## src/rtl/booth_mult_scheduler_if.sv

```systemverilog
// Request/response bundle for booth_mult_scheduler.
//
// Carries the two operand requester channels and the product response
// channel between the requesters/consumer and the shared Booth engine.
//
// Signals (N = operand width):
//   req0_valid/req0_ready, req0_a[N], req0_b[N]  requester 0 channel
//   req1_valid/req1_ready, req1_a[N], req1_b[N]  requester 1 channel
//   rsp_valid/rsp_ready, rsp_product[2N], rsp_id  product response channel
//
// Modports:
//   master  requesters and result consumer (testbench / surrounding logic)
//   slave   the scheduler itself
interface booth_mult_scheduler_if #(
    parameter int N = 32
);
    logic           req0_valid;
    logic           req0_ready;
    logic [N-1:0]   req0_a;
    logic [N-1:0]   req0_b;

    logic           req1_valid;
    logic           req1_ready;
    logic [N-1:0]   req1_a;
    logic [N-1:0]   req1_b;

    logic           rsp_valid;
    logic           rsp_ready;
    logic [2*N-1:0] rsp_product;
    logic           rsp_id;

    modport master (
        output req0_valid, req0_a, req0_b,
        output req1_valid, req1_a, req1_b,
        output rsp_ready,
        input  req0_ready, req1_ready,
        input  rsp_valid, rsp_product, rsp_id
    );

    modport slave (
        input  req0_valid, req0_a, req0_b,
        input  req1_valid, req1_a, req1_b,
        input  rsp_ready,
        output req0_ready, req1_ready,
        output rsp_valid, rsp_product, rsp_id
    );
endinterface

```

## src/rtl/booth_mult_scheduler.sv

```systemverilog
// booth_mult_scheduler
//
// Shares one iterative radix-2 Booth multiplier between two requesters.
// A granted request's operands are latched, then one Booth add/sub plus
// arithmetic shift right is performed per clock for N clocks. The signed
// 2N-bit product is returned on a valid/ready response port together with
// the ID of the requester that issued it.
//
// Ports:
//   clk    in   clock, rising edge
//   rst_n  in   asynchronous active-low reset; aborts any job in flight
//   bus    slave modport of booth_mult_scheduler_if (request/response channels)
//   busy   out  high while a job is stepping or its product is waiting
//
// Parameter:
//   N      operand width in bits (two's complement, N >= 2)
//
// Configuration macro:
//   BOOTH_SCHED_RR_EN  when defined, contested grants alternate between the
//                      requesters (round-robin); when undefined, requester 0
//                      always wins a contest.
module booth_mult_scheduler #(
    parameter int N = 32
) (
    input  logic                  clk,
    input  logic                  rst_n,
    booth_mult_scheduler_if.slave bus,
    output logic                  busy
);
    localparam int CW = $clog2(N + 1);

    typedef enum logic [1:0] {
        IDLE = 2'd0,
        STEP = 2'd1,
        DONE = 2'd2
    } state_t;

    state_t         state;
    state_t         state_next;

    // P holds {accumulator[N:0], multiplier[N-1:0], booth guard bit}.
    logic [2*N+1:0] p;
    logic [N:0]     m;
    logic [CW-1:0]  cnt;
    logic           id;

    logic           grant;
    logic           accept;
    logic [N-1:0]   sel_a;
    logic [N-1:0]   sel_b;
    logic [N:0]     acc_next;
    logic [2*N+1:0] p_step;

`ifdef BOOTH_SCHED_RR_EN
    logic           last_grant;
`endif

    // Arbitration: picks which requester would be served if the engine is idle.
    always_comb begin
        grant = 1'b0;
`ifdef BOOTH_SCHED_RR_EN
        if (bus.req0_valid && bus.req1_valid) begin
            grant = ~last_grant;
        end else if (bus.req1_valid) begin
            grant = 1'b1;
        end
`else
        if (!bus.req0_valid && bus.req1_valid) begin
            grant = 1'b1;
        end
`endif
    end

    assign sel_a = grant ? bus.req1_a : bus.req0_a;
    assign sel_b = grant ? bus.req1_b : bus.req0_b;

    // State register; reset abandons any job in flight.
    always_ff @(posedge clk or negedge rst_n) begin
        if (!rst_n) begin
            state <= IDLE;
        end else begin
            state <= state_next;
        end
    end

    // Next-state and handshake outputs. Ready is only offered in IDLE, so
    // a new job cannot be taken until the cycle after the response leaves.
    always_comb begin
        state_next     = state;
        bus.req0_ready = 1'b0;
        bus.req1_ready = 1'b0;
        bus.rsp_valid  = 1'b0;
        busy           = 1'b0;
        accept         = 1'b0;
        case (state)
            IDLE: begin
                bus.req0_ready = bus.req0_valid && !grant;
                bus.req1_ready = bus.req1_valid && grant;
                accept         = bus.req0_ready || bus.req1_ready;
                if (accept) begin
                    state_next = STEP;
                end
            end
            STEP: begin
                busy = 1'b1;
                if (cnt == CW'(1)) begin
                    state_next = DONE;
                end
            end
            DONE: begin
                busy          = 1'b1;
                bus.rsp_valid = 1'b1;
                if (bus.rsp_ready) begin
                    state_next = IDLE;
                end
            end
            default: begin
                state_next = IDLE;
            end
        endcase
    end

    // One Booth step: the pair {multiplier LSB, guard bit} selects +M, -M
    // or nothing. The N+1-bit accumulator absorbs b = -2^(N-1) exactly.
    always_comb begin
        case (p[1:0])
            2'b01:   acc_next = p[2*N+1:N+1] + m;
            2'b10:   acc_next = p[2*N+1:N+1] - m;
            default: acc_next = p[2*N+1:N+1];
        endcase
        p_step = {acc_next[N], acc_next, p[N:1]};
    end

    // Datapath registers: operands are captured on the handshake only, so
    // later changes on the request inputs cannot disturb the running job.
    always_ff @(posedge clk or negedge rst_n) begin
        if (!rst_n) begin
            p   <= '0;
            m   <= '0;
            cnt <= '0;
            id  <= 1'b0;
`ifdef BOOTH_SCHED_RR_EN
            last_grant <= 1'b1;
`endif
        end else if (accept) begin
            p   <= {{(N+1){1'b0}}, sel_a, 1'b0};
            m   <= {sel_b[N-1], sel_b};
            cnt <= CW'(N);
            id  <= grant;
`ifdef BOOTH_SCHED_RR_EN
            last_grant <= grant;
`endif
        end else if (state == STEP) begin
            p   <= p_step;
            cnt <= cnt - CW'(1);
        end
    end

    // Product and ID are presented only while the response is valid.
    assign bus.rsp_product = (state == DONE) ? p[2*N:1] : '0;
    assign bus.rsp_id      = (state == DONE) ? id : 1'b0;

endmodule

```

## src/flat_wrapper.sv

```systemverilog
// flat-port wrapper written by rule: the top's interface ports become plain ports
module booth_mult_scheduler_flat 
#(
    parameter int N = 32
)
  (clk, rst_n, busy, bus_req0_valid, bus_req0_a, bus_req0_b, bus_req1_valid, bus_req1_a, bus_req1_b, bus_rsp_ready, bus_req0_ready, bus_req1_ready, bus_rsp_valid, bus_rsp_product, bus_rsp_id);
  booth_mult_scheduler_if #(.N(N)) bus_i ();
  input  logic clk;
  input  logic rst_n;
  output logic busy;
  input wire logic [$bits(bus_i.req0_valid)-1:0] bus_req0_valid;
  input wire logic [$bits(bus_i.req0_a)-1:0] bus_req0_a;
  input wire logic [$bits(bus_i.req0_b)-1:0] bus_req0_b;
  input wire logic [$bits(bus_i.req1_valid)-1:0] bus_req1_valid;
  input wire logic [$bits(bus_i.req1_a)-1:0] bus_req1_a;
  input wire logic [$bits(bus_i.req1_b)-1:0] bus_req1_b;
  input wire logic [$bits(bus_i.rsp_ready)-1:0] bus_rsp_ready;
  output wire logic [$bits(bus_i.req0_ready)-1:0] bus_req0_ready;
  output wire logic [$bits(bus_i.req1_ready)-1:0] bus_req1_ready;
  output wire logic [$bits(bus_i.rsp_valid)-1:0] bus_rsp_valid;
  output wire logic [$bits(bus_i.rsp_product)-1:0] bus_rsp_product;
  output wire logic [$bits(bus_i.rsp_id)-1:0] bus_rsp_id;
  assign bus_i.req0_valid = bus_req0_valid;
  assign bus_i.req0_a = bus_req0_a;
  assign bus_i.req0_b = bus_req0_b;
  assign bus_i.req1_valid = bus_req1_valid;
  assign bus_i.req1_a = bus_req1_a;
  assign bus_i.req1_b = bus_req1_b;
  assign bus_i.rsp_ready = bus_rsp_ready;
  assign bus_req0_ready = bus_i.req0_ready;
  assign bus_req1_ready = bus_i.req1_ready;
  assign bus_rsp_valid = bus_i.rsp_valid;
  assign bus_rsp_product = bus_i.rsp_product;
  assign bus_rsp_id = bus_i.rsp_id;
  booth_mult_scheduler #(.N(N)) u_core (.clk(clk), .rst_n(rst_n), .bus(bus_i), .busy(busy));
endmodule
```

## config.mk

```make
export PLATFORM = ihp-sg13g2
export DESIGN_NAME = booth_mult_scheduler_flat
export DESIGN_NICKNAME = d
export VERILOG_FILES = /design/src/rtl/booth_mult_scheduler_if.sv /design/src/rtl/booth_mult_scheduler.sv /design/src/flat_wrapper.sv
export SDC_FILE = /design/constraint.sdc
export NUM_CORES = 1
export LEC_CHECK = 0
export BUFFER_PORTS_ARGS = -buffer_cell sg13g2_buf_2
export CORE_MARGIN = 30
export CORE_UTILIZATION = 58
export CTS_CLUSTER_SIZE = 6
export DETAILED_ROUTE_END_ITERATION = 6
export GPL_ROUTABILITY_DRIVEN = 0
export PLACE_DENSITY_LB_ADDON = 0.08
export SLEW_MARGIN = 20
export SYNTH_ARGS = -nofsm -noshare
export SYNTH_HDL_FRONTEND = slang
export SYNTH_SLANG_ARGS = --single-unit
```

## constraint.sdc

```tcl
create_clock -name clk -period 4.3 [get_ports clk]
set_input_delay 0.43 -clock clk [delete_from_list [all_inputs] [get_ports clk]]
set_output_delay 0.43 -clock clk [all_outputs]
set_load 0.005 [all_outputs]
```

* Word-level counts from Yosys, hierarchy flattened
Cells that the tools add are included.
** Word-level totals
- Word-level logic and storage cells :: 45
- Flip-flop bits (word level) :: 107
- Input bits :: 133
- Output and inout bits :: 69
** Cells by class
- Muxes and demuxes :: 19
- Equal/unequal tests :: 8
- $add $sub $neg :: 3
- Reduce and logical (&&, ||, !) cells :: 10
** Operator list (count)
- 2-to-1 mux 66 bit :: 2
- one-hot mux 33 bit (2 select lines) :: 1
- 2-to-1 mux 32 bit :: 2
- 2-to-1 mux 64 bit :: 1
- adder 33 bit :: 1
- subtractor 33 bit :: 1
- 2-to-1 mux 6 bit :: 2
- 2-to-1 mux 1 bit :: 7
- == test 6 x 1 -> 1 bit, second input constant :: 1
- 2-to-1 mux 2 bit :: 3
- one-hot mux 2 bit (3 select lines) :: 1
- subtractor 6 x 1 -> 6 bit, second input constant :: 1
- == test 2 x 1 -> 1 bit, second input constant :: 2
- == test 2 bit, second input constant :: 2
- != test 2 x 1 -> 1 bit, second input constant :: 2
- logical AND 1 bit :: 3
- AND reduction 3 bit :: 1
- logical NOT 1 bit :: 2
- logical NOT 2 bit :: 1
- != test 2 bit, second input constant :: 1
- nonzero test 2 bit :: 1
- OR reduction 2 bit :: 1
- logical OR 1 bit :: 1

* Longest topological paths before layout
Gate-level depths: netlist of the first run.
- Word-level depth :: 8
- Mapped depth :: 28
- Gate-level depth less buffers :: 25

* Least setup slack after synthesis of the first run
OpenSTA, ideal clock, no wires.
- Path kind :: reg-to-reg
- From :: register u_core.m[8]
- To :: register u_core.p[63]
- Data required time :: 4173 ps
- Path buffers :: 3
- Clock period less this slack :: 3230 ps
- Cell stages (with the launch flop) :: 28
- Arrival time :: 3103 ps
- Setup slack :: 1070 ps
- Setup time :: 127 ps
- Cells stage by stage :: dfrbpq_1 -> buf_8 -> nor4_2 -> and4_1 -> buf_8 -> and3_2 -> buf_8 -> nand3b_1 -> or2_1 -> nand2_1 -> xor2_1 -> nor2b_1 -> nand2b_1 -> o21ai_1 -> a21oi_2 -> o21ai_1 -> a21oi_1 -> a21o_1 -> a21oi_2 -> o21ai_1 -> a21o_1 -> o21ai_1 -> a21o_1 -> xor2_1 -> xor2_1 -> a21oi_1 -> xor2_1 -> o21ai_1
** On the way
- Cells in the longest elaborated chain, start to end :: 4
- Elaborated cells between the ends (all ways) :: 5
- Classes of those cells :: add/sub: 2; mux: 3
** Ends and longest elaborated chain
- from (decl) :: line booth_mult_scheduler.sv:43 : logic [N:0] m;
- from (signal assigned) :: line booth_mult_scheduler.sv:147 : m <= {sel_b[N-1], sel_b};
- subtractor 33 bit or adder 33 bit (tied branches) :: line booth_mult_scheduler.sv:128, booth_mult_scheduler.sv:127
- one-hot mux 33 bit (2 select lines) (*) :: line booth_mult_scheduler.sv:126 : case (p[1:0])
- 2-to-1 mux 66 bit (*) :: line booth_mult_scheduler.sv:153 : end else if (state == STEP) begin
- 2-to-1 mux 66 bit (*) :: line booth_mult_scheduler.sv:145 : end else if (accept) begin
- to (signal assigned) :: line booth_mult_scheduler.sv:146 : p <= {{(N+1){1'b0}}, sel_a, 1'b0};
- to (signal assigned) :: line booth_mult_scheduler.sv:154 : p <= p_step;
- to (decl) :: line booth_mult_scheduler.sv:42 : logic [2*N+1:0] p;
Mark *: on every way between the ends. The rest lies on a longest branch, timed or not. The select of a mux whose other input is x is not followed.
A chain may end at the register's enable or synchronous reset.

==> flow_summary.json, run 1 <==
{
  "seqCellArea_um2": 5190,
  "wl_metal3_um": 19200,
  "path_buf_inv": 1,
  "clock_skew_ns": 0.00369,
  "tightest_slew_ns": 0.378,
  "ys_ff_latch": 106,
  "cts_root_buf": "buf_8",
  "avgRoutedWirePerCell_um": 26.0,
  "multi_input_area_um2": 10100,
  "fp.dieH_um": 229,
  "cp_top_family": "compound AO/OA/AOI/OAI gates",
  "cts_buffer_depth": 2,
  "max_freq_mhz": 257,
  "end_kind": "register",
  "placed_cell_area_um2": 18200,
  "slowest_stage": "a221oi_1",
  "clock_sinks": 106,
  "relSlewSlack": 0.849,
  "core-area_um2": 27900,
  "synth_cells": 1274,
  "ant_nets": 0,
  "post-route-min-period_ns": 3.88,
  "drv_cap": 0,
  "fillCellCount": 1481,
  "violations": "max-fanout violations",
  "numCtsBuffers": 17,
  "crit_top_cell": "o21ai_1",
  "slew_violations": 0,
  "drive_gt1_frac": 0.163,
  "setup_viol": 0,
  "grt_pass1_wl_um": 60000,
  "taps": 0,
  "yosys.cell_types.count": 38,
  "hold_viol": 0,
  "required_ns": 4.48,
  "status": "complete, but fails checks",
  "htreeDepth": 4,
  "final_common_cell": "buf_2",
  "worstSetupStartpointType": "register",
  "antenna_found_initial": 0,
  "worstPathArrival_ns": 4.06,
  "insertion_delay_ns": 0.30,
  "grtUsageTotal": 0.0988,
  "syn_nets": 1407,
  "first_pass_iters": 5,
  "drv_fanout": 1,
  "nets": 1638,
  "syn_avg_cell_area_um2": 12.9,
  "area_growth_pct": 15.1,
  "totalWireLength_um": 39200,
  "cts_resized": 0,
  "slowest_delay_ns": 0.27,
  "ioPinCount": 202,
  "layout_common_cells": "202 x buf_2, 181 x nor2_1, 127 x o21ai_1, 121 x a21oi_1, 119 x buf_1",
  "die-area_um2": 52200,
  "ys_seq_area_frac": 0.315,
  "final_cells": 1509,
  "grt_max_degree": 17,
  "critPathKind": "register to register",
  "initial_core_util": 0.590,
  "post_cts.repair.setup_buffers": 0,
  "vias": 9004,
  "fin_area_um2": 19000,
  "synth_warnings": 1,
  "io_buffers": 201,
  "cp_max_fo": 8,
  "fin_crit_sh": 0.903,
  "std_cell_rows": 44,
  "wirelength_metal2_um": 19000,
  "setup_tns_ns": 0,
  "cts_tree": "done",
  "overflow": 0,
  "dp_hpwl_um": 32400,
  "dp_cells": 1486,
  "remaining_drc_errors": 0,
  "fp.dieW_um": 229,
  "drtIter0Drc": 389,
  "r2r_slack_ns": 0.42,
  "grt_pass1_vias": 9167,
  "diodes": 0,
  "synth_area_um2": 16500,
  "vias_per_cell": 5.97,
  "rsz0062_at_grt": "false",
  "clkTransAtPathRegs_ns": 0.03,
  "wl_metal4_um": 982,
  "hold_buffers": 0,
  "worstHoldPathType": "input port to register"
}
flip-flops by register name (all words and copies together) (netlist names):
name and count:
u_core.state 2, u_core.m 32, u_core.p 65, u_core.id 1, u_core.cnt 6
per-layer routing:
metal / part of all wire / GRT usage
Metal2: 0.49 / 0.226
Metal3: 0.49 / 0.174
Metal4: 0.025 / 0.0000844
Metal5: 0 / 0
final timing paths:
kind	startpoint	endpoint	cells past startpoint
max	u_core.p[0]	u_core.p[60]	26
min	bus_rsp_ready	u_core.state[1]	2
max reg2reg	u_core.p[0]	u_core.p[60]	26
min reg2reg	u_core.m[6]	u_core.m[6]	2
max in group asynchronous	rst_n	u_core.p[52]	5
min in group asynchronous	rst_n	u_core.p[23]	1
Yosys cell counts, drive strengths merged:
library cell / number / area share
a21o: 16 / 0.012
a21oi: 130 / 0.075
a221oi: 9 / 0.0079
a22oi: 21 / 0.014
and2: 71 / 0.039
and3: 4 / 0.0031
and4: 1 / 0.00088
buf: 109 / 0.060
dfrbpq: 106 / 0.32
inv: 42 / 0.014
mux2: 43 / 0.047
nand2: 101 / 0.045
nand2b: 50 / 0.028
nand3: 25 / 0.014
nand3b: 4 / 0.0031
nand4: 4 / 0.0026
nor2: 182 / 0.080
nor2b: 45 / 0.025
nor3: 45 / 0.026
nor4: 10 / 0.011
o21ai: 127 / 0.070
or2: 17 / 0.0094
or3: 4 / 0.0031
or4: 3 / 0.0026
xnor2: 66 / 0.058
xor2: 39 / 0.034
layout make-up:
cell class / count / share of cell area
multi-input combinational: 1017 / 0.531
sequential: 106 / 0.274
timing repair buffer: 321 / 0.142
clock buffer: 17 / 0.0395
inverter: 42 / 0.0121
clock inverter: 6 / 0.00172
kinds of logic (layout without fill, tap and decap cells):
group                     count (synthesis)  after routing  synth area share
AOI/OAI and AO/OA                       303            303             0.179
xor gates and xnor gates                105            105            0.0925
buffers and inverters                   151            386            0.0741
DFF                                     106            106             0.315
muxes                                    43             43            0.0473
and+or+nand+nor                         566            566             0.293
worst register-to-register path, stage delays in order (launching register included):
cell      delay [ns]
dfrbpq_1        0.20
nand2b_2        0.14
buf_1           0.17
o21ai_1         0.08
xor2_1          0.21
a21oi_2         0.06
o21ai_1         0.24
a21oi_1         0.16
nor3_2          0.13
o21ai_1         0.13
a221oi_1        0.27
o21ai_1         0.11
a21oi_2         0.10
o21ai_1         0.12
a21oi_2         0.12
o21ai_1         0.13
a221oi_1        0.20
or4_1           0.16
a21o_1          0.12
a22oi_1         0.09
o21ai_1         0.13
a21oi_2         0.09
or2_1           0.13
a221oi_1        0.16
xor2_1          0.14
nand2_1         0.08
a21oi_2         0.07
per-stage QoR:
stage	hold slack [ns]	setup slack, ns	utilization
final	0.271	0.416	0.679
after global routing	0.245	0.147	0.679
after CTS	0.255	0.487	0.679
after detailed placement	0.290	0.514	0.651
after global placement	0.283	0.646	0.651
after floorplan	0.276	1.07	-
Power of run 1 is left out: the tool's default activity adds up to more than one toggle a clock period on the data nets, which glitch-free logic cannot reach.
==> run 2, diff against run 1 <==
--- a/config.mk
+++ b/config.mk
@@ -5,11 +5,12 @@
 export SDC_FILE = /design/constraint.sdc
 export NUM_CORES = 1
 export LEC_CHECK = 0
-export BUFFER_PORTS_ARGS = -buffer_cell sg13g2_buf_2
+export CORE_ASPECT_RATIO = 0.7
 export CORE_MARGIN = 30
-export CORE_UTILIZATION = 58
+export CORE_UTILIZATION = 65
 export CTS_CLUSTER_SIZE = 6
 export DETAILED_ROUTE_END_ITERATION = 6
+export DONT_BUFFER_PORTS = 1
 export GPL_ROUTABILITY_DRIVEN = 0
 export PLACE_DENSITY_LB_ADDON = 0.08
 export SLEW_MARGIN = 20
==> run 2 against run 1 <==
Effect of this change: largest cell class unchanged; critical path depth rose by 1; global-route usage rose by 0.35 points; cell count fell by 14%; the run still ends with max-fanout violations unresolved.
==> flow_summary.json, run 2 (same netlist as run 1, synthesis figures left out) <==
{
  "grt_max_degree": 107,
  "cp_max_fo": 8,
  "tightest_slew_ns": 0.442,
  "critPathKind": "register to register",
  "drv_cap": 0,
  "area_growth_pct": 3.31,
  "fp.dieW_um": 250,
  "antenna_found_initial": 0,
  "crit_top_cell": "o21ai_1",
  "fillCellCount": 1279,
  "regMostFlops": "u_core.p",
  "dp_hpwl_um": 30700,
  "grt_pass1_wl_um": 57600,
  "htreeDepth": 4,
  "relSlewSlack": 0.824,
  "drtIter0Drc": 467,
  "clock_skew_ns": 0.00785,
  "post-route-min-period_ns": 4.03,
  "grtUsageTotal": 0.102,
  "final_common_cell": "nor2_1",
  "cts_resized": 0,
  "vias_per_cell": 6.52,
  "reg2reg_to": "u_core.p[63]",
  "worstSetupStartpointType": "register",
  "ant_nets": 0,
  "status": "complete, but fails checks",
  "std_cell_rows": 35,
  "hold_viol": 0,
  "grt_pass1_vias": 8579,
  "end_kind": "register",
  "hold_depth": 1,
  "ioPinCount": 202,
  "largestRegisters": "u_core.p x65, u_core.m x32, u_core.cnt x6",
  "rr_worst_depth": 27,
  "post_cts.repair.setup_buffers": 0,
  "initial_core_util": 0.655,
  "hold_buffers": 0,
  "drv_fanout": 1,
  "largest_reg_flops": 65,
  "numCtsBuffers": 17,
  "cts_buffer_depth": 2,
  "r2r_slack_ns": 0.27,
  "clkTransAtPathRegs_ns": 0.03,
  "cts_root_buf": "buf_8",
  "insertion_delay_ns": 0.30,
  "diodes": 0,
  "fin_crit_sh": 0.938,
  "drive_gt1_frac": 0.0341,
  "core-area_um2": 25100,
  "die-area_um2": 48400,
  "worstHoldPathType": "input port to register",
  "setup_viol": 0,
  "remaining_drc_errors": 0,
  "max_freq_mhz": 248,
  "holdPathEnd": "u_core.state[1]",
  "violations": "max-fanout violations",
  "r2r_start": "u_core.p[1]",
  "setup_tns_ns": 0,
  "clock_sinks": 106,
  "avgRoutedWirePerCell_um": 29.4,
  "slew_violations": 0,
  "cts_tree": "done",
  "rsz0062_at_grt": "false",
  "slowest_delay_ns": 0.40,
  "vias": 8426,
  "taps": 0,
  "hp-start": "bus_rsp_ready",
  "required_ns": 4.47,
  "io_buffers": 0,
  "totalWireLength_um": 38000,
  "slowest_stage": "a221oi_1",
  "fp.dieH_um": 193,
  "nets": 1421,
  "worstPathArrival_ns": 4.20,
  "layout_common_cells": "181 x nor2_1, 127 x o21ai_1, 121 x a21oi_1, 106 x dfrbpq_1, 104 x buf_1",
  "first_pass_iters": 4,
  "overflow": 0
}
==> run 2: cell count changes in the layout (fill, tap and decap cells not counted) <==
cell   before  now
buf_2     202    0
buf_1     119  104
==> run 2: per-layer routing <==
| metal | global-route usage | vias to the layer above | routed length (um) |
|---|---|---|---|
| Metal5 | 0.000862 | - | 118 |
| Metal2 | 0.231 | 3868 | 18500 |
| Metal3 | 0.180 | 214 | 18200 |
| Metal1 | - | 4335 | - |
| Metal4 | 0.00227 | 9 | 1140 |
==> run 2: final cells by class <==
type / instances / area, um^2 / area share
inverter: 42 / 230 / 0.0135
clock inverter: 6 / 32.7 / 0.00192
multi-input combinational: 1017 / 10100 / 0.591
sequential: 106 / 5190 / 0.305
clock buffer: 17 / 749 / 0.0440
timing repair buffer: 104 / 755 / 0.0443
==> run 2: critical path, delay by kind of cell, from the launching register on <==
family | cells | cell delay, ns
AND/OR/NAND/NOR | 2 | 0.20
AO/OA/AOI/OAI | 18 | 2.37
flip-flops | 1 | 0.21
XOR/XNOR | 3 | 0.40
multiplexers | 1 | 0.12
buffers and inverters | 3 | 0.60
==> run 2: how the worst max path moves through the flow <==
stage	start	endpoint	slack, ns	cells after the start
3_3_place_gp	u_core.p[1]	u_core.p[63]	0.59	27
3_5_place_dp	u_core.p[1]	u_core.p[63]	0.41	27
6_report	u_core.p[1]	u_core.p[63]	0.27	27
2_1_floorplan	u_core.m[8]	u_core.p[63]	1.07	27
5_1_grt	u_core.p[1]	u_core.p[63]	0.03	27
4_1_cts	u_core.p[1]	u_core.p[63]	0.38	27
==> run 2: metrics by stage <==
stage                     hold slack (ns)  setup WS [ns]  utilization  area [um^2]  cells
after floorplan                     0.276           1.07            -        16500   1274
after global placement              0.289          0.588        0.646        16200   1269
after detailed placement            0.296          0.408        0.646        16200   1269
after CTS                           0.219          0.381        0.677        17000   1292
after global routing                0.218         0.0330        0.677        17000   1292
final                               0.228          0.268        0.677        17000   1292
Power of run 2 is left out for the same reason.
==> run 3, diff against run 2 <==
--- a/config.mk
+++ b/config.mk
@@ -5,14 +5,16 @@
 export SDC_FILE = /design/constraint.sdc
 export NUM_CORES = 1
 export LEC_CHECK = 0
+export ABC_AREA = 1
 export CORE_ASPECT_RATIO = 0.7
 export CORE_MARGIN = 30
-export CORE_UTILIZATION = 65
+export CORE_UTILIZATION = 64
 export CTS_CLUSTER_SIZE = 6
 export DETAILED_ROUTE_END_ITERATION = 6
 export DONT_BUFFER_PORTS = 1
 export GPL_ROUTABILITY_DRIVEN = 0
 export PLACE_DENSITY_LB_ADDON = 0.08
+export SETUP_SLACK_MARGIN = 0.3
 export SLEW_MARGIN = 20
 export SYNTH_ARGS = -nofsm -noshare
 export SYNTH_HDL_FRONTEND = slang
==> run 3 against run 2 <==
Effect of this change: the run still ends with max-fanout violations unresolved; critical path depth rose by 1; count of clock-buffer cells in the layout did not move; via count fell by 13%; die area down 11%; sequential share of layout area rose by 4.8 points; hold slack improved by 0.016 ns; clock skew fell by 0.0040 ns; critical path type unchanged.
==> flow_summary.json, run 3 <==
{
  "regMostFlops": "u_core.p",
  "first_pass_iters": 5,
  "fp.dieH_um": 183,
  "io_buffers": 0,
  "ys_seq_area_frac": 0.377,
  "grt_pass1_wl_um": 49600,
  "holdPathEnd": "u_core.m[23]",
  "syn_avg_cell_area_um2": 12.2,
  "yosysMostFrequentCell": "nand2_1",
  "drtIter0Drc": 342,
  "hold_depth": 2,
  "synth_area_um2": 13800,
  "worstSetupStartpointType": "register",
  "worstPathArrival_ns": 3.71,
  "cts_tree": "done",
  "reg2reg_to": "u_core.p[63]",
  "slowest_stage": "dfrbpq_1",
  "vias_per_cell": 6.23,
  "wirelength_metal2_um": 16800,
  "insertion_delay_ns": 0.29,
  "layout_common_cells": "174 x nand2_1, 160 x inv_1, 145 x nor2_1, 106 x dfrbpq_1, 102 x a21oi_1",
  "synth_area_leader_cell": "dfrbpq_1",
  "grt_max_degree": 107,
  "crit_top_cell": "nor2_2",
  "hold_buffers": 0,
  "initial_core_util": 0.651,
  "synth_cells": 1132,
  "clock_sinks": 106,
  "std_cell_rows": 32,
  "r2r_start": "u_core.m[0]",
  "overflow": 0,
  "relSlewSlack": 0.892,
  "rr_worst_depth": 28,
  "yosys.cell_types.count": 29,
  "antenna_found_initial": 0,
  "setup_tns_ns": 0,
  "avgRoutedWirePerCell_um": 27.9,
  "status": "complete, but fails checks",
  "numCtsBuffers": 17,
  "vias": 7347,
  "drv_cap": 0,
  "synth_top_area_share": 0.377,
  "max_freq_mhz": 283,
  "wl_metal3_um": 15200,
  "final_common_cell": "nand2_1",
  "rsz0062_at_grt": "false",
  "synth_ff_type": "dfrbpq_1",
  "wl_metal4_um": 832,
  "ant_nets": 0,
  "totalWireLength_um": 32900,
  "largestRegisters": "u_core.p x65, u_core.m x32, u_core.cnt x6",
  "drv_fanout": 1,
  "cts_buffer_depth": 2,
  "hold_viol": 0,
  "grtUsageTotal": 0.0991,
  "syn_nets": 1265,
  "remaining_drc_errors": 0,
  "synth_common_cells": "175 x nand2_1, 154 x inv_1, 145 x nor2_1",
  "ioPinCount": 202,
  "slew_violations": 0,
  "setup_viol": 0,
  "synth_warnings": 1,
  "tightest_slew_ns": 0.270,
  "htreeDepth": 4,
  "drive_gt1_frac": 0.0483,
  "die-area_um2": 43000,
  "clock_skew_ns": 0.00382,
  "diodes": 0,
  "nets": 1309,
  "cp_max_fo": 7,
  "fin_crit_sh": 0.822,
  "required_ns": 4.47,
  "end_kind": "register",
  "dp_hpwl_um": 26900,
  "clkTransAtPathRegs_ns": 0.03,
  "post-route-min-period_ns": 3.54,
  "taps": 0,
  "violations": "max-fanout violations",
  "critPathKind": "register to register",
  "cts_root_buf": "buf_8",
  "ys_top_cells_by_area": "dfrbpq_1 38%, nand2_1 9.2%, nor2_1 7.6%",
  "grt_pass1_vias": 7478,
  "worstHoldPathType": "input port to register",
  "path_buf_inv": 0,
  "r2r_slack_ns": 0.76,
  "hp-start": "bus_req1_b[23]",
  "area_growth_pct": 6.78,
  "slowest_delay_ns": 0.24,
  "core-area_um2": 21200,
  "ys_ff_latch": 106,
  "fp.dieW_um": 235,
  "largest_reg_flops": 65,
  "cp_top_family": "simple AND/OR/NAND/NOR gates"
}
==> run 3: cell count changes in the layout (fill, tap and decap cells not counted), sizes merged, moves of 36 or more <==
| cell | before | now |
|---|---|---|
| inv | 48 | 165 |
| nand2 | 101 | 191 |
| and2 | 71 | 2 |
| a22oi | 21 | 73 |
| mux2 | 43 | 0 |
| nor3 | 45 | 6 |
| xor2 | 39 | 0 |
| nor2b | 45 | 8 |
| nand3 | 25 | 61 |
==> run 3: worst max path at each step <==
stage	start	cells after the start	end	slack, ns
floorplan	u_core.m[0]	32	u_core.p[63]	1.41
global placement	u_core.m[0]	28	u_core.p[63]	0.95
detailed placement	u_core.m[0]	28	u_core.p[63]	0.81
CTS	u_core.p[0]	36	u_core.p[62]	0.78
global route	u_core.p[0]	36	u_core.p[62]	0.39
finish	u_core.m[0]	28	u_core.p[63]	0.76
==> run 3: area by class of cell <==
type | instances | area (um^2)
flip-flops and latches | 106 | 5190
fillers | 1142 | 6470
clock buffers | 17 | 749
repair buffers | 84 | 611
multi-input cells | 808 | 7260
clock inverters | 6 | 32.7
inverters | 159 | 882
==> run 3: logic make-up after synthesis <==
family | Yosys count | share of synthesized area
AOI/OAI and AO/OA | 273 | 0.190
and+or+nand+nor | 501 | 0.300
buffers and inverters | 218 | 0.0975
DFF | 106 | 0.377
xor gates and xnor gates | 34 | 0.0358
==> run 3: repair_timing <==
item	CTS	global route
setup buffers	0	0
gates resized for setup	0	1
endpoints found under the setup margin	0	1
==> run 3: per-layer routing <==
layer   vias to the layer above  share of wire  track usage
Metal1                     3854              -            -
Metal2                     3341           0.51        0.234
Metal3                      150           0.46        0.168
Metal4                        2          0.025     0.000505
Metal5                        -       0.000061            0
==> run 3: stage by stage <==
stage | util | hold slack [ns] | cells | cell area, um^2 | worst slack, ns
2_1_floorplan | - | 0.271 | 1132 | 13800 | 1.41
3_3_place_gp | 0.658 | 0.287 | 1157 | 13900 | 0.946
3_5_place_dp | 0.658 | 0.296 | 1157 | 13900 | 0.812
4_1_cts | 0.695 | 0.221 | 1180 | 14700 | 0.778
5_1_grt | 0.695 | 0.224 | 1180 | 14700 | 0.394
6_report | 0.695 | 0.243 | 1180 | 14700 | 0.764
Power of run 3 is left out for the same reason.
